===== src/rtl/led_pattern_recorder.sv =====
// LED pattern recorder: arms for ARM_TICKS ticks, then captures sw once per tick into a
// DEPTH-step memory until stopped or full. Optional build macro REC_DEDUP_EN skips repeated steps.
module led_pattern_recorder #(
  parameter int DEPTH     = 44,
  parameter int ARM_TICKS = 20
) (
  input  logic       clk_01hz,
  input  logic       reset,
  input  logic       rec_start,
  input  logic       rec_stop,
  input  logic [9:0] sw,
  input  logic [5:0] rd_addr,
  output logic [9:0] rd_data,
  output logic [5:0] length,
  output logic       busy,
  output logic       full,
  output logic       done,
  output logic [3:0] take_count,
  output logic [9:0] mon_leds
);

  typedef enum logic [1:0] {IDLE, ARM, REC, DONE} state_t;

  localparam logic [5:0] ARM_LAST   = 6'(ARM_TICKS - 1);
  localparam logic [5:0] DEPTH_LAST = 6'(DEPTH - 1);

  state_t     state, state_next;
  logic [5:0] arm_cnt;
  logic [5:0] wr_ptr;
  logic [9:0] last_sw;
  logic       do_write;
  logic       capture_ok;
  logic [9:0] mem [0:DEPTH-1];

`ifdef REC_DEDUP_EN
  assign capture_ok = (wr_ptr == 6'd0) || (sw != last_sw);
`else
  assign capture_ok = 1'b1;
`endif

  always_ff @(posedge clk_01hz or posedge reset) begin
    if (reset) state <= IDLE;
    else       state <= state_next;
  end

  // Stop wins over capture; a write into the last slot ends the take as full.
  always_comb begin
    state_next = state;
    do_write   = 1'b0;
    case (state)
      IDLE: if (rec_start) state_next = ARM;
      ARM: begin
        if (rec_stop)                 state_next = IDLE;
        else if (arm_cnt == ARM_LAST) state_next = REC;
      end
      REC: begin
        if (rec_stop) begin
          state_next = DONE;
        end else if (capture_ok) begin
          do_write = 1'b1;
          if (wr_ptr == DEPTH_LAST) state_next = DONE;
        end
      end
      DONE:    state_next = IDLE;
      default: state_next = IDLE;
    endcase
  end

  always_ff @(posedge clk_01hz or posedge reset) begin
    if (reset) begin
      arm_cnt    <= '0;
      wr_ptr     <= '0;
      length     <= '0;
      full       <= 1'b0;
      take_count <= '0;
      last_sw    <= '0;
    end else begin
      if (state == IDLE && rec_start) begin
        arm_cnt <= '0;
        wr_ptr  <= '0;
        length  <= '0;
        full    <= 1'b0;
      end
      if (state == ARM) arm_cnt <= arm_cnt + 6'd1;
      if (do_write) begin
        wr_ptr  <= wr_ptr + 6'd1;
        length  <= wr_ptr + 6'd1;
        last_sw <= sw;
        if (wr_ptr == DEPTH_LAST) full <= 1'b1;
      end
      // Counted on entry to DONE so the digit changes together with the done pulse.
      if (state == REC && state_next == DONE)
        take_count <= (take_count == 4'd9) ? 4'd0 : take_count + 4'd1;
    end
  end

  always_ff @(posedge clk_01hz) begin
    if (do_write) mem[wr_ptr] <= sw;
  end

  assign rd_data  = (rd_addr < length) ? mem[rd_addr] : 10'b0;
  assign busy     = (state == ARM) || (state == REC);
  assign done     = (state == DONE);
  assign mon_leds = (state == REC) ? sw : 10'b0;

endmodule

===== config.mk =====
export PLATFORM = ihp-sg13g2
export DESIGN_NAME = led_pattern_recorder
export DESIGN_NICKNAME = d
export VERILOG_FILES = /design/src/rtl/led_pattern_recorder.sv
export SDC_FILE = /design/constraint.sdc
export NUM_CORES = 1
export LEC_CHECK = 0
export BUFFER_PORTS_ARGS = -buffer_cell sg13g2_buf_2
export CORE_ASPECT_RATIO = 0.5
export CORE_MARGIN = 24
export CORE_UTILIZATION = 61
export CTS_BUF_LIST = sg13g2_buf_4 sg13g2_buf_8 sg13g2_buf_16
export CTS_CLUSTER_DIAMETER = 120
export DETAILED_ROUTE_END_ITERATION = 8
export PLACE_DENSITY_LB_ADDON = 0.2
export SLEW_MARGIN = 5
export SYNTH_ARGS = -nofsm -noshare
export SYNTH_HDL_FRONTEND = slang
export SYNTH_SLANG_ARGS = --single-unit

===== constraint.sdc =====
create_clock -name clk_01hz -period 2.24 [get_ports clk_01hz]
set_input_delay 0.56 -clock clk_01hz [delete_from_list [all_inputs] [get_ports clk_01hz]]
set_output_delay 0.56 -clock clk_01hz [all_outputs]
set_load 0.01 [all_outputs]

[Word-level counts from Yosys, hierarchy flattened]
Memories as Yosys holds them, arrays and structs flattened.
Cells that the tools add are included.
Storage, ports and cells
  latch bits: 0
  memory bits (writable): 440
  bits in registers: 19
  memories: 1
  word-level logic and storage cells: 42
  output and inout port bits: 33
  input port bits: 20
  ROM bits: 0
Cells by class
  shift-type cells: 0
  muxes and demuxes: 19
  reductions and logical operators: 6
  divide/modulo/power cells: 0
  multipliers: 0
  $add $sub $neg: 3
  bitwise logic cells: 0
  $lt $le $gt $ge: 1
  equality and inequality tests: 7
Memory list
  mem: depth 44, width 10, read ports 1, clocked after Yosys merged registers in 0, write ports 1, line 33  | logic [9:0] mem [0:DEPTH-1];
Operator list (count)
  2-to-1 mux 10 bit: 2
  2-to-1 mux 6 bit: 3
  adder 6 x 1 -> 6 bit, second input constant: 2
  2-to-1 mux 2 bit: 5
  case mux 2 bit (4 select lines): 1
  2-to-1 mux 1 bit: 7
  equality test 2 bit, second input constant: 3
  equality test 6 x 5 -> 1 bit, second input constant: 1
  equality test 6 bit, second input constant: 1
  less-than comparator 6 bit: 1
  adder 4 x 1 -> 4 bit, second input constant: 1
  equality test 4 bit, second input constant: 1
  2-to-1 mux 4 bit: 1
  nonzero test 2 bit: 2
  equality test 2 x 1 -> 1 bit, second input constant: 1
  logical AND 1 bit: 2
  zero test 2 bit: 1
  logical OR 1 bit: 1

[Longest topological paths before layout]
Gate-level depths: netlist (run 1).
  depth after elaboration: 6
  depth in mapped cells: 11

[Worst setup path before layout (run 1)]
No wires, ideal clock.
  path type: input-to-output
  from: in rd_addr[2]
  to: out rd_data[1]
  setup slack: 166 ps
  arrival: 1514 ps
  stages on the path: 6
  path buffers: 2
  required time: 1680 ps
  cells stage by stage: buf_4 -> buf_2 -> mux4_1 -> mux2_1 -> a221oi_1 -> a221oi_1
On the way
  word-level cells in the longest chain between the ends: 2
Ends and longest elaborated chain
  from (decl): line 12  | input logic [5:0] rd_addr,
  memory read (44 x 10 bit) / less-than comparator 6 bit (equally long branches)
  2-to-1 mux 10 bit (*): line 101  | assign rd_data = (rd_addr < length) ? mem[rd_addr] : 10'b0;
  to (decl): line 13  | output logic [9:0] rd_data,
Mark *: on every way between the ends. The rest lies on a longest branch, timed or not.

[Worst setup path in the final report (run 1)]
Same ends and word-level chain as after synthesis.

==> results of run 1 <==
-- worst paths after layout --
path	start	end	depth (start not counted)
setup / recovery	rd_addr[2]	rd_data[1]	9
hold / removal	take_count[0]	take_count[0]	1
setup reg to reg	length[5]	mem[29][8]	5
hold reg to reg	take_count[0]	take_count[0]	1
max in group asynchronous	reset	length[2]	3
min in group asynchronous	reset	state[0]	2
-- repair_timing --
action	CTS	global route
setup endpoints to repair	10	10
setup buffers	3	6
gates resized for setup	52	20
pin swaps	22	17
-- registers in the layout, summed over array words and instances (netlist names) --
signal,flops
mem,440
full,1
take_count,4
arm_cnt,6
state,2
length,6
-- through the flow --
| step | setup WS (ns) | cell area, um2 | util (%) | hold slack, ns |
|---|---|---|---|---|
| final | -0.0400 | 49200 | 76.6 | 0.293 |
| after global routing | -0.0995 | 49200 | 76.6 | 0.310 |
| after CTS | -0.0406 | 49000 | 76.3 | 0.297 |
| after detailed placement | -0.446 | 44800 | 69.7 | 0.288 |
| after global placement | -0.167 | 44700 | 69.7 | 0.281 |
| after floorplan | 0.166 | 43100 | - | 0.280 |
-- layout by cell type (no fill, tap or decap), drive strengths merged --
| master | instances |
|---|---|
| and3 | 2 |
| buf | 410 |
| xnor2 | 3 |
| nand2b | 22 |
| nor4 | 5 |
| nor2 | 49 |
| a21oi | 18 |
| a22oi | 17 |
| nand2 | 40 |
| inv | 18 |
| mux4 | 106 |
| nand4 | 2 |
| dfrbpq | 459 |
| a221oi | 18 |
| a21o | 11 |
| nor3 | 17 |
| and2 | 24 |
| o21ai | 40 |
| tiehi | 440 |
| nand3 | 9 |
| nand3b | 2 |
| nor2b | 15 |
| mux2 | 470 |
| or2 | 5 |
-- critical path, stage by stage --
cell and delay (ns):
buf_16 0.06, buf_16 0.07, buf_16 0.08, buf_16 0.07, mux4_1 0.23, mux2_1 0.15, a221oi_1 0.20, a221oi_1 0.18
buf_2 0.13
-- logic make-up after synthesis --
family | share of synthesized area, %
buffers and inverters | 5.10
and+or+nand+nor | 4.24
xor gates and xnor gates | 0.109
DFF | 56.3
other | 0.0182
muxes | 31.5
AOI/OAI and AO/OA | 2.78
-- layout make-up --
type	instances	share of cell area [%]
clock buffer	82	7.56
timing repair buffer	328	8.35
multi-input combinational	875	31.6
sequential	459	45.7
tie	440	6.49
inverter	18	0.232
-- cell usage after synthesis (18+ instances only) --
cell      number
a21oi_1       18
a221oi_1      18
and2_1        24
buf_1         70
buf_2         43
buf_4         45
dfrbpq_1     459
mux2_1       470
mux4_1       106
nand2_1       34
nand2b_1      22
nor2_1        37
o21ai_1       40
-- power groups by stage --
stage / clock network (mW) / logic, mW / registers [mW]
6_report: 7.85 / 0.818 / 11.1
5_1_grt: 8.18 / 0.867 / 11.1
2_1_floorplan: 0 / 0.517 / 11.2
3_3_place_gp: 0 / 0.716 / 11.2
3_5_place_dp: 0 / 0.731 / 11.2
4_1_cts: 7.87 / 0.775 / 11.1
-- per-layer routing --
metal   vias up  track usage, %  wire length (um)
Metal1     6918               -                 -
Metal2     6522            25.8             40400
Metal3      314            19.6             38500
Metal4        4           0.360              2220
Metal5        -               0                29
==> out/metrics.yaml, run 1 <==
status:
  status: "finished with violations"
  violations: "max-fanout violations, negative setup slack"
timing:
  rsz0062_at_grt: "true"
  setup_viol: 5
  skew_ns: 0.00779
  period_share_pct: 102
  max_slew_margin_pct: 79.5
  drv_fanout: 1
  hold_viol: 0
  period_minus_slack_ns: 2.28
  drv_slew: 0
  tightest_slew_ns: 0.514
  fmax_mhz: 439
  timing.final.ws_setup_ns: -0.0400
  tns_ns: -0.130
cells_and_area:
  fill_cells: 2290
  syn_to_final_growth_pct: 23.1
  fin_cells: 2202
  layout.area.seq_mm2: 0.0225
  drive_gt1_share_pct: 13.9
  diodes: 0
  nets: 2217
  multi_input_area_mm2: 0.0156
synth:
  synthTopCellsByArea: "dfrbpq_1 (56%), mux2_1 (21%), mux4_1 (10%), buf_4 (1.6%), buf_1 (1.3%)"
  synth_cells: 1526
  yosysSeqAreaShare_pct: 56.3
  yosysWarnings: 1
  netlist_area_mm2: 0.0399
  synth_flop_cell: "dfrbpq_1"
  synth_cell_types: 33
  synth.avg_cell_area_um2: 26.2
  yosysTopAreaCellShare_pct: 56.3
  yosysTopAreaCell: "dfrbpq_1"
  ys_ff_latch: 459
pwr:
  intPower_mw: 16.8
  combPwrFrac_pct: 4.1
  p_leak_nw: 1350
  p_sw_share_pct: 15.0
  pwr-share-clk_pct: 39.6
  p_seq_share_pct: 56.2
  peakVddDrop_mv: 15.1
  powerDensity_mw_per_mm2: 403
  p_sw_mw: 2.98
  total_power_mw: 19.8
worst_setup_path:
  worst-path-max-fanout: 8
  required_ns: 1.68
  ff2ff_setup_slack_ns: 0.46
  start_kind: "input pin"
  critPathKind: "input pin to primary output"
  arrival_ns: 1.72
  worstSetupEndpointType: "primary output"
route:
  vias: 13800
  route.detailed.drc: 0
  wire_per_inst_um: 36.9
  ant_nets: 0
  first_pass_iters: 4
  wl_um: 81200
  routed_via_density: 6.25
  drtIter0Drc: 599
die:
  io_pins: 53
  die_y_um: 229
  initial_core_util_pct: 62.2
  die_area_mm2: 0.0938
  rows: 47
  core_area_mm2: 0.0642
  well_tap_count: 0
  die_w_um: 410
clocking:
  cts.htree.levels: 4
  cts_root_buffer: "buf_16"
  insertion_delay_ns: 0.32
  path_clk_slew_ns: 0.02
  cts_hold_buf: 0
  cts_tree: "built"
  numCtsBuffers: 75
  cts.sinks: 459
  cts_buffer_depth: 3
run:
  maxCapViolCount: 0
global_routing:
  grt_max_degree: 17
  track_usage_pct: 11.3
  antenna_found_initial: 0
  grt-ovfl-total: 0
  grt_pass1_wl_um: 120000
  grt_pass1_vias: 15200
worst_hold_path:
  holdCritPathClass: "register to register"
placed_design:
  dp_hpwl_um: 60800
  port_buffers: 52
  dp_cells: 2114
  routabilityCongestion: 0.518
(Power assumes the default switching activity.)
==> inputs of run 2 (changes only) <==
CORE_ASPECT_RATIO = 0.7   (was 0.5)
==> run 2 against run 1 <==
  * The run still ends with max-fanout violations, negative setup slack unresolved
  * Setup slack got worse by 0.15 ns
  * Combinational power decreased by 0.9%
  * Via count increased by 1.1%
  * Critical path depth increased by 1
  * Global-route usage decreased by 0.28 points
  * Design area about the same
  * Cell count increased by 0.18%
  * Hold slack improved by 0.0026 ns
  * Die area decreased by 1.2%
  * Clock skew increased by 0.0057 ns
  * Critical path type unchanged
  * Critical endpoint is now rd_data[6]
  * Largest cell class unchanged
==> out/metrics.yaml, run 2 (synthesis gave the netlist of run 1 again) <==
cells_and_area:
  diodes: 0  # unchanged
  final_cell_mix: "mux2_1 (466), dfrbpq_1 (459), tiehi (440)"  # was mux2_1 (470), dfrbpq_1 (458), tiehi (440)
  regMostFlops: "mem"  # unchanged
  drive_gt1_share_pct: 13.9  # about the same
  syn_to_final_growth_pct: 23.1  # about the same
  nets: 2221  # was 2217
  reg_top3: "mem: 440 flops, arm_cnt: 6 flops, length: 6 flops"  # unchanged
  final_common_cell: "mux2_1"  # unchanged
  largest_reg_flops: 440  # unchanged
worst_setup_path:
  cpMostUsedCell: "buf_16"  # unchanged
  critPathKind: "input pin to primary output"  # unchanged
  worst-path-max-fanout: 8  # unchanged
  start_kind: "input pin"  # unchanged
  crit_chain: "buf_16 -> buf_16 -> buf_16 -> buf_16 -> mux4_1 -> mux2_1 -> a221oi_1 -> buf_2 -> a221oi_1 -> buf_2"  # was buf_16 -> buf_16 -> buf_16 -> buf_16 -> mux4_1 -> mux2_1 -> a221oi_1 -> a221oi_1 -> buf_2
  worstSetupEndpointType: "primary output"  # unchanged
  crit_slowest_cell: "mux4_1"  # unchanged
  required_ns: 1.68  # about the same
  critPathMaxStageDelay_ns: 0.27  # was 0.23 ns
  arrival_ns: 1.87  # was 1.72 ns
die:
  initial_core_util_pct: 62.8  # was 62.2%
  rows: 55  # was 47
  io_pins: 53  # unchanged
  die_w_um: 354  # was 410 um
  die_area_mm2: 0.0927  # was 0.0938 mm2
  well_tap_count: 0  # unchanged
  die_y_um: 262  # was 229 um
  core_area_mm2: 0.0636  # was 0.0642 mm2
pwr:
  peakVddDrop_mv: 10.2  # was 15.1 mV
  p_sw_mw: 2.98  # about the same
  pwr-share-clk_pct: 39.6  # about the same
  p_seq_share_pct: 56.3  # was 56.2%
  combPwrFrac_pct: 4.1  # about the same
  p_leak_nw: 1320  # was 1350 nW
  p_sw_share_pct: 15.0  # about the same
  total_power_mw: 19.8  # about the same
  intPower_mw: 16.8  # about the same
  powerDensity_mw_per_mm2: 403  # about the same
global_routing:
  grt_pass1_wl_um: 117000  # was 120000 um
  grt-ovfl-total: 0  # unchanged
  grt_pass1_vias: 14900  # was 15200
  track_usage_pct: 11.0  # was 11.3%
  antenna_found_initial: 0  # unchanged
  grt_max_degree: 17  # unchanged
route:
  wire_per_inst_um: 36.0  # was 36.9 um
  first_pass_iters: 5  # was 4
  route.detailed.drc: 0  # unchanged
  vias: 13900  # was 13800
  routed_via_density: 6.30  # was 6.25
  ant_nets: 0  # unchanged
  drtIter0Drc: 792  # was 599
  wl_um: 79400  # was 81200 um
clocking:
  cts.htree.levels: 4  # unchanged
  numCtsBuffers: 75  # unchanged
  cts_tree: "built"  # unchanged
  cts.sinks: 459  # unchanged
  cts_root_buffer: "buf_16"  # unchanged
  path_clk_slew_ns: 0.02  # about the same
  insertion_delay_ns: 0.32  # about the same
  cts_buffer_depth: 3  # unchanged
timing:
  max_slew_margin_pct: 78.7  # was 79.5%
  fmax_mhz: 411  # was 439 MHz
  period_minus_slack_ns: 2.43  # was 2.28 ns
  hold_viol: 0  # unchanged
  period_share_pct: 109  # was 102%
  skew_ns: 0.0135  # was 0.00779 ns
  worst_hold_slack_ns: 0.295  # was 0.293 ns
  timing.final.ws_setup_ns: -0.191  # was -0.0400 ns
  drv_fanout: 1  # unchanged
  rsz0062_at_grt: "true"  # unchanged
  setup_viol: 10  # was 5
  drv_slew: 0  # unchanged
  tns_ns: -1.37  # was -0.130 ns
  tightest_slew_ns: 0.534  # was 0.514 ns
placed_design:
  port_buffers: 52  # unchanged
  routabilityCongestion: 0.484  # was 0.518
  dp_hpwl_um: 59200  # was 60800 um
  place_worst_setup_slack_ns: -0.302  # was -0.446 ns
status:
  violations: "max-fanout violations, negative setup slack"  # unchanged
  status: "finished with violations"  # unchanged
worst_hold_path:
  holdCritPathClass: "register to register"  # unchanged
run:
  maxCapViolCount: 0  # unchanged
==> run 2: changes by cell type in the layout (fill, tap and decap cells not counted), sizes merged <==
| cell | delta |
|---|---|
| buf | +4 |
==> run 2: metal layers <==
metal / wire length, um / vias to the layer above / part of all wire, % / track usage (%)
Metal1: - / 6943 / - / -
Metal3: 36700 / 328 / 46 / 18.7
Metal5: 89 / - / 0.11 / 0
Metal4: 2320 / 10 / 2.9 / 0.260
Metal2: 40200 / 6626 / 51 / 25.7
==> run 2: what timing repair did <==
item / in CTS / in global routing
cloned: 0 / 0
pin swaps: 28 / 18
setup endpoints to repair: 10 / 10
endpoints found under the hold margin: 0 / 0
setup buffers: 11 / 6
resized for setup: 71 / 16
hold buffers: 0 / 0
==> run 2: layout make-up <==
type	instances	area, um2
clock buffer	82	3720
tie	440	3190
timing repair buffer	332	4170
inverter	18	111
fill	2208	14400
sequential	459	22500
multi-input combinational	875	15500
==> run 2: critical path, delay by kind of cell <==
kind	cells	cell delay, ns
multiplexers	2	0.41
buffers and inverters	6	0.58
AO/OA/AOI/OAI	2	0.32
==> run 2: worst paths after layout <==
check,startpoint,end,slack [ns],cells after the start
worst max-delay path,rd_addr[2],rd_data[6],-0.19,10
worst min-delay path,take_count[0],take_count[0],0.30,1
worst max register to register,state[1],mem[33][4],0.34,6
worst min register to register,take_count[0],take_count[0],0.30,1
max in group asynchronous,reset,arm_cnt[2],1.30,3
min in group asynchronous,reset,take_count[3],0.62,2
==> run 2: metrics by stage <==
step                      cell area (um2)  std cells  utilization, %
after global routing                49200       2206            77.4
after detailed placement            44600       2111            70.1
after CTS                           49000       2201            77.1
after global placement              44600       2111            70.1
final                               49200       2206            77.4
after floorplan                     43100       1965               -
==> run 2: power by group through the flow <==
stage          Sequential (mW)  Clock, mW  Combinational [mW]
6_report                  11.2       7.85               0.811
2_1_floorplan             11.2          0               0.517
4_1_cts                   11.1       7.86               0.776
5_1_grt                   11.1       8.15               0.864
3_5_place_dp              11.2          0               0.722
3_3_place_gp              11.2          0               0.713
==> inputs of run 3 (changes only) <==
ABC_AREA = 1   (was unset)
CORE_UTILIZATION = 50   (was 61)
HOLD_SLACK_MARGIN = 0.02   (was unset)
==> run 3 against run 2 <==
  * The flow still finishes with violations (max-fanout violations, negative setup slack)
  * Setup slack improved by 0.085 ns
  * Utilization decreased by 15 points
  * Critical endpoint is now rd_data[0]
  * Fmax is 3.6% higher
  * Highest routed layer unchanged
==> out/metrics.yaml, run 3 <==
global_routing:
  antenna_found_initial: 0  # unchanged
  grt-ovfl-total: 0  # unchanged
  grt_pass1_wl_um: 147000  # was 117000 um
  grt_max_degree: 17  # unchanged
  track_usage_pct: 10.8  # was 11.0%
  grt_pass1_vias: 20800  # was 14900
worst_setup_path:
  worstSetupEndpointType: "primary output"  # unchanged
  arrival_ns: 1.79  # was 1.87 ns
  start_kind: "input pin"  # unchanged
  worst-path-max-fanout: 8  # unchanged
  required_ns: 1.68  # about the same
  critPathKind: "input pin to primary output"  # unchanged
  r2r_start: "state[1]"  # unchanged
  r2r_cells: 10  # was 6
  timing.rr.end: "mem[6][6]"  # was mem[33][4]
  ff2ff_setup_slack_ns: 0.42  # was 0.34 ns
cells_and_area:
  drive_gt1_share_pct: 12.9  # was 13.9%
  largest_reg_flops: 440  # unchanged
  regMostFlops: "mem"  # unchanged
  diodes: 0  # unchanged
  nets: 3614  # was 2221
  syn_to_final_growth_pct: 23.3  # was 23.1%
  final_cell_mix: "nand2_1 (652), o21ai_1 (539), dfrbpq_1 (459)"  # was mux2_1 (466), dfrbpq_1 (459), tiehi (440)
  reg_top3: "mem: 440 flops, arm_cnt: 6 flops, length: 6 flops"  # unchanged
  final_common_cell: "nand2_1"  # was mux2_1
  fill_cells: 4412  # was 2208
  fin_area_mm2: 0.0529  # was 0.0492 mm2
  fin_cells: 3599  # was 2206
  final_util_pct: 62.4  # was 77.4%
timing:
  skew_ns: 0.00757  # was 0.0135 ns
  worst_hold_slack_ns: 0.284  # was 0.295 ns
  setup_viol: 10  # unchanged
  period_minus_slack_ns: 2.35  # was 2.43 ns
  hold_viol: 0  # unchanged
  timing.final.ws_setup_ns: -0.106  # was -0.191 ns
  max_slew_margin_pct: 81.7  # was 78.7%
  tightest_slew_ns: 0.458  # was 0.534 ns
  period_share_pct: 105  # was 109%
  fmax_mhz: 426  # was 411 MHz
  rsz0062_at_grt: "true"  # unchanged
  drv_fanout: 1  # unchanged
  drv_slew: 0  # unchanged
synth:
  yosysMostFrequentCell: "nand2_1"  # was mux2_1
  synth_cells: 2840  # was 1526
  synth_flop_cell: "dfrbpq_1"  # unchanged
  synth.avg_cell_area_um2: 15.1  # was 26.2 um2
  synthTopCellsByArea: "dfrbpq_1 (52%), o21ai_1 (11%), nand2_1 (11%), nand3_1 (4.9%), a21oi_1 (3.1%)"  # was dfrbpq_1 (56%), mux2_1 (21%), mux4_1 (10%), buf_4 (1.6%), buf_1 (1.3%)
  netlist_area_mm2: 0.0429  # was 0.0399 mm2
  yosysSeqAreaShare_pct: 52.5  # was 56.3%
  yosysTopAreaCellShare_pct: 52.5  # was 56.3%
  netlist_top_cells_count: "nand2_1 (671), o21ai_1 (539), dfrbpq_1 (459), nand3_1 (232), inv_1 (217)"  # was mux2_1 (470), dfrbpq_1 (459), mux4_1 (106), buf_1 (70), buf_4 (45)
  ys_ff_latch: 459  # unchanged
  yosysTopAreaCell: "dfrbpq_1"  # unchanged
  synth_cell_types: 28  # was 33
  yosysWarnings: 1  # unchanged
worst_hold_path:
  whs_path_depth: 2  # was 1
  min_from: "mem[8][9]"  # was take_count[0]
  hold_end: "mem[8][9]"  # was take_count[0]
  holdCritPathClass: "register to register"  # unchanged
clocking:
  numCtsBuffers: 75  # unchanged
  cts.htree.levels: 4  # unchanged
  cts_buffer_depth: 3  # unchanged
  cts_root_buffer: "buf_16"  # unchanged
  path_clk_slew_ns: 0.02  # about the same
  cts.sinks: 459  # unchanged
  cts_tree: "built"  # unchanged
  insertion_delay_ns: 0.32  # about the same
die:
  rows: 64  # was 55
  core_area_mm2: 0.0847  # was 0.0636 mm2
  die_area_mm2: 0.117  # was 0.0927 mm2
  io_pins: 53  # unchanged
  die_y_um: 293  # was 262 um
  well_tap_count: 0  # unchanged
  initial_core_util_pct: 50.6  # was 62.8%
  die_w_um: 398  # was 354 um
placed_design:
  dp_hpwl_um: 76800  # was 59200 um
  dp_cells: 3514  # was 2111
  port_buffers: 52  # unchanged
  placed_cell_area_mm2: 0.0481  # was 0.0446 mm2
  routabilityCongestion: 0.510  # was 0.484
status:
  status: "finished with violations"  # unchanged
  violations: "max-fanout violations, negative setup slack"  # unchanged
route:
  vias: 20500  # was 13900
  first_pass_iters: 4  # was 5
  ant_nets: 0  # unchanged
  wire_per_inst_um: 27.2  # was 36.0 um
  drtIter0Drc: 1065  # was 792
  route.detailed.drc: 0  # unchanged
  wl_um: 97800  # was 79400 um
  routed_via_density: 5.70  # was 6.30
run:
  maxCapViolCount: 0  # unchanged
pwr:
  p_leak_nw: 2310  # was 1320 nW
  peakVddDrop_mv: 6.74  # was 10.2 mV
  powerDensity_mw_per_mm2: 388  # was 403 mW/mm2
[run 3: worst max-delay path by stage]
| stage | start | to |
|---|---|---|
| after floorplan | rd_addr[2] | rd_data[0] |
| after global placement | rd_addr[0] | rd_data[6] |
| after detailed placement | rd_addr[2] | rd_data[8] |
| after CTS | rd_addr[2] | rd_data[8] |
| after global routing | rd_addr[2] | rd_data[8] |
| final | rd_addr[2] | rd_data[0] |
[run 3: cell type report]
cell class	count	area, um2	share of cell area (%)
sequential	459	22500	42.5
multi-input combinational	1881	16100	30.4
timing repair buffer	511	6090	11.5
clock buffer	82	3720	7.04
tie	440	3190	6.04
inverter	226	1280	2.42
[run 3: timing repair]
action	CTS	global route
setup buffers	9	1
pin swaps	47	24
endpoints found under the setup margin	10	10
hold buffers	0	0
resized for setup	117	24
[run 3: report_power, final]
part | switching (mW) | total, mW | internal, mW
sequential | 0.0665 | 11.4 | 11.3
combinational | 0.746 | 1.23 | 0.479
clock | 2.60 | 7.91 | 5.31
total | 3.41 | 20.5 | 17.1
[run 3: per-layer routing]
layer   vias up  part of all wire, %  track usage (%)  routed length [um]
Metal5        -                0.050                0                  49
Metal4        2                  3.3           0.0908                3240
Metal3      536                   49             19.1               47800
Metal2     9370                   48             24.3               46800
Metal1    10600                    -                -                   -
[run 3: through the flow]
step                total power [mW]  setup TNS, ns  setup slack, ns
CTS                             20.5         -0.570          -0.0943
detailed placement              12.6          -4.31           -0.498
floorplan                       12.1              0            0.219
global route                    21.0          -1.40           -0.173
finish                          20.5         -0.695           -0.106
global placement                12.6          -2.48           -0.325
[run 3: cell families (layout without fill, tap and decap cells)]
family / Yosys count / count (layout) / share of synthesized area [%]
AOI/OAI and AO/OA: 693 / 693 / 14.7
and+or+nand+nor: 1186 / 1186 / 22.3
buffers and inverters: 499 / 819 / 10.5
xor gates and xnor gates: 2 / 2 / 0.0677
DFF: 459 / 459 / 52.5
other: 1 / 440 / 0.0169
[run 3: worst max-delay path, stage by stage]
cell	delay, ns
buf_16	0.07
buf_16	0.07
buf_16	0.07
buf_16	0.08
buf_16	0.07
o21ai_1	0.10
nand3_1	0.29
nand3_1	0.13
nand3_1	0.09
nor2b_2	0.11
nor2b_2	0.05
buf_2	0.09
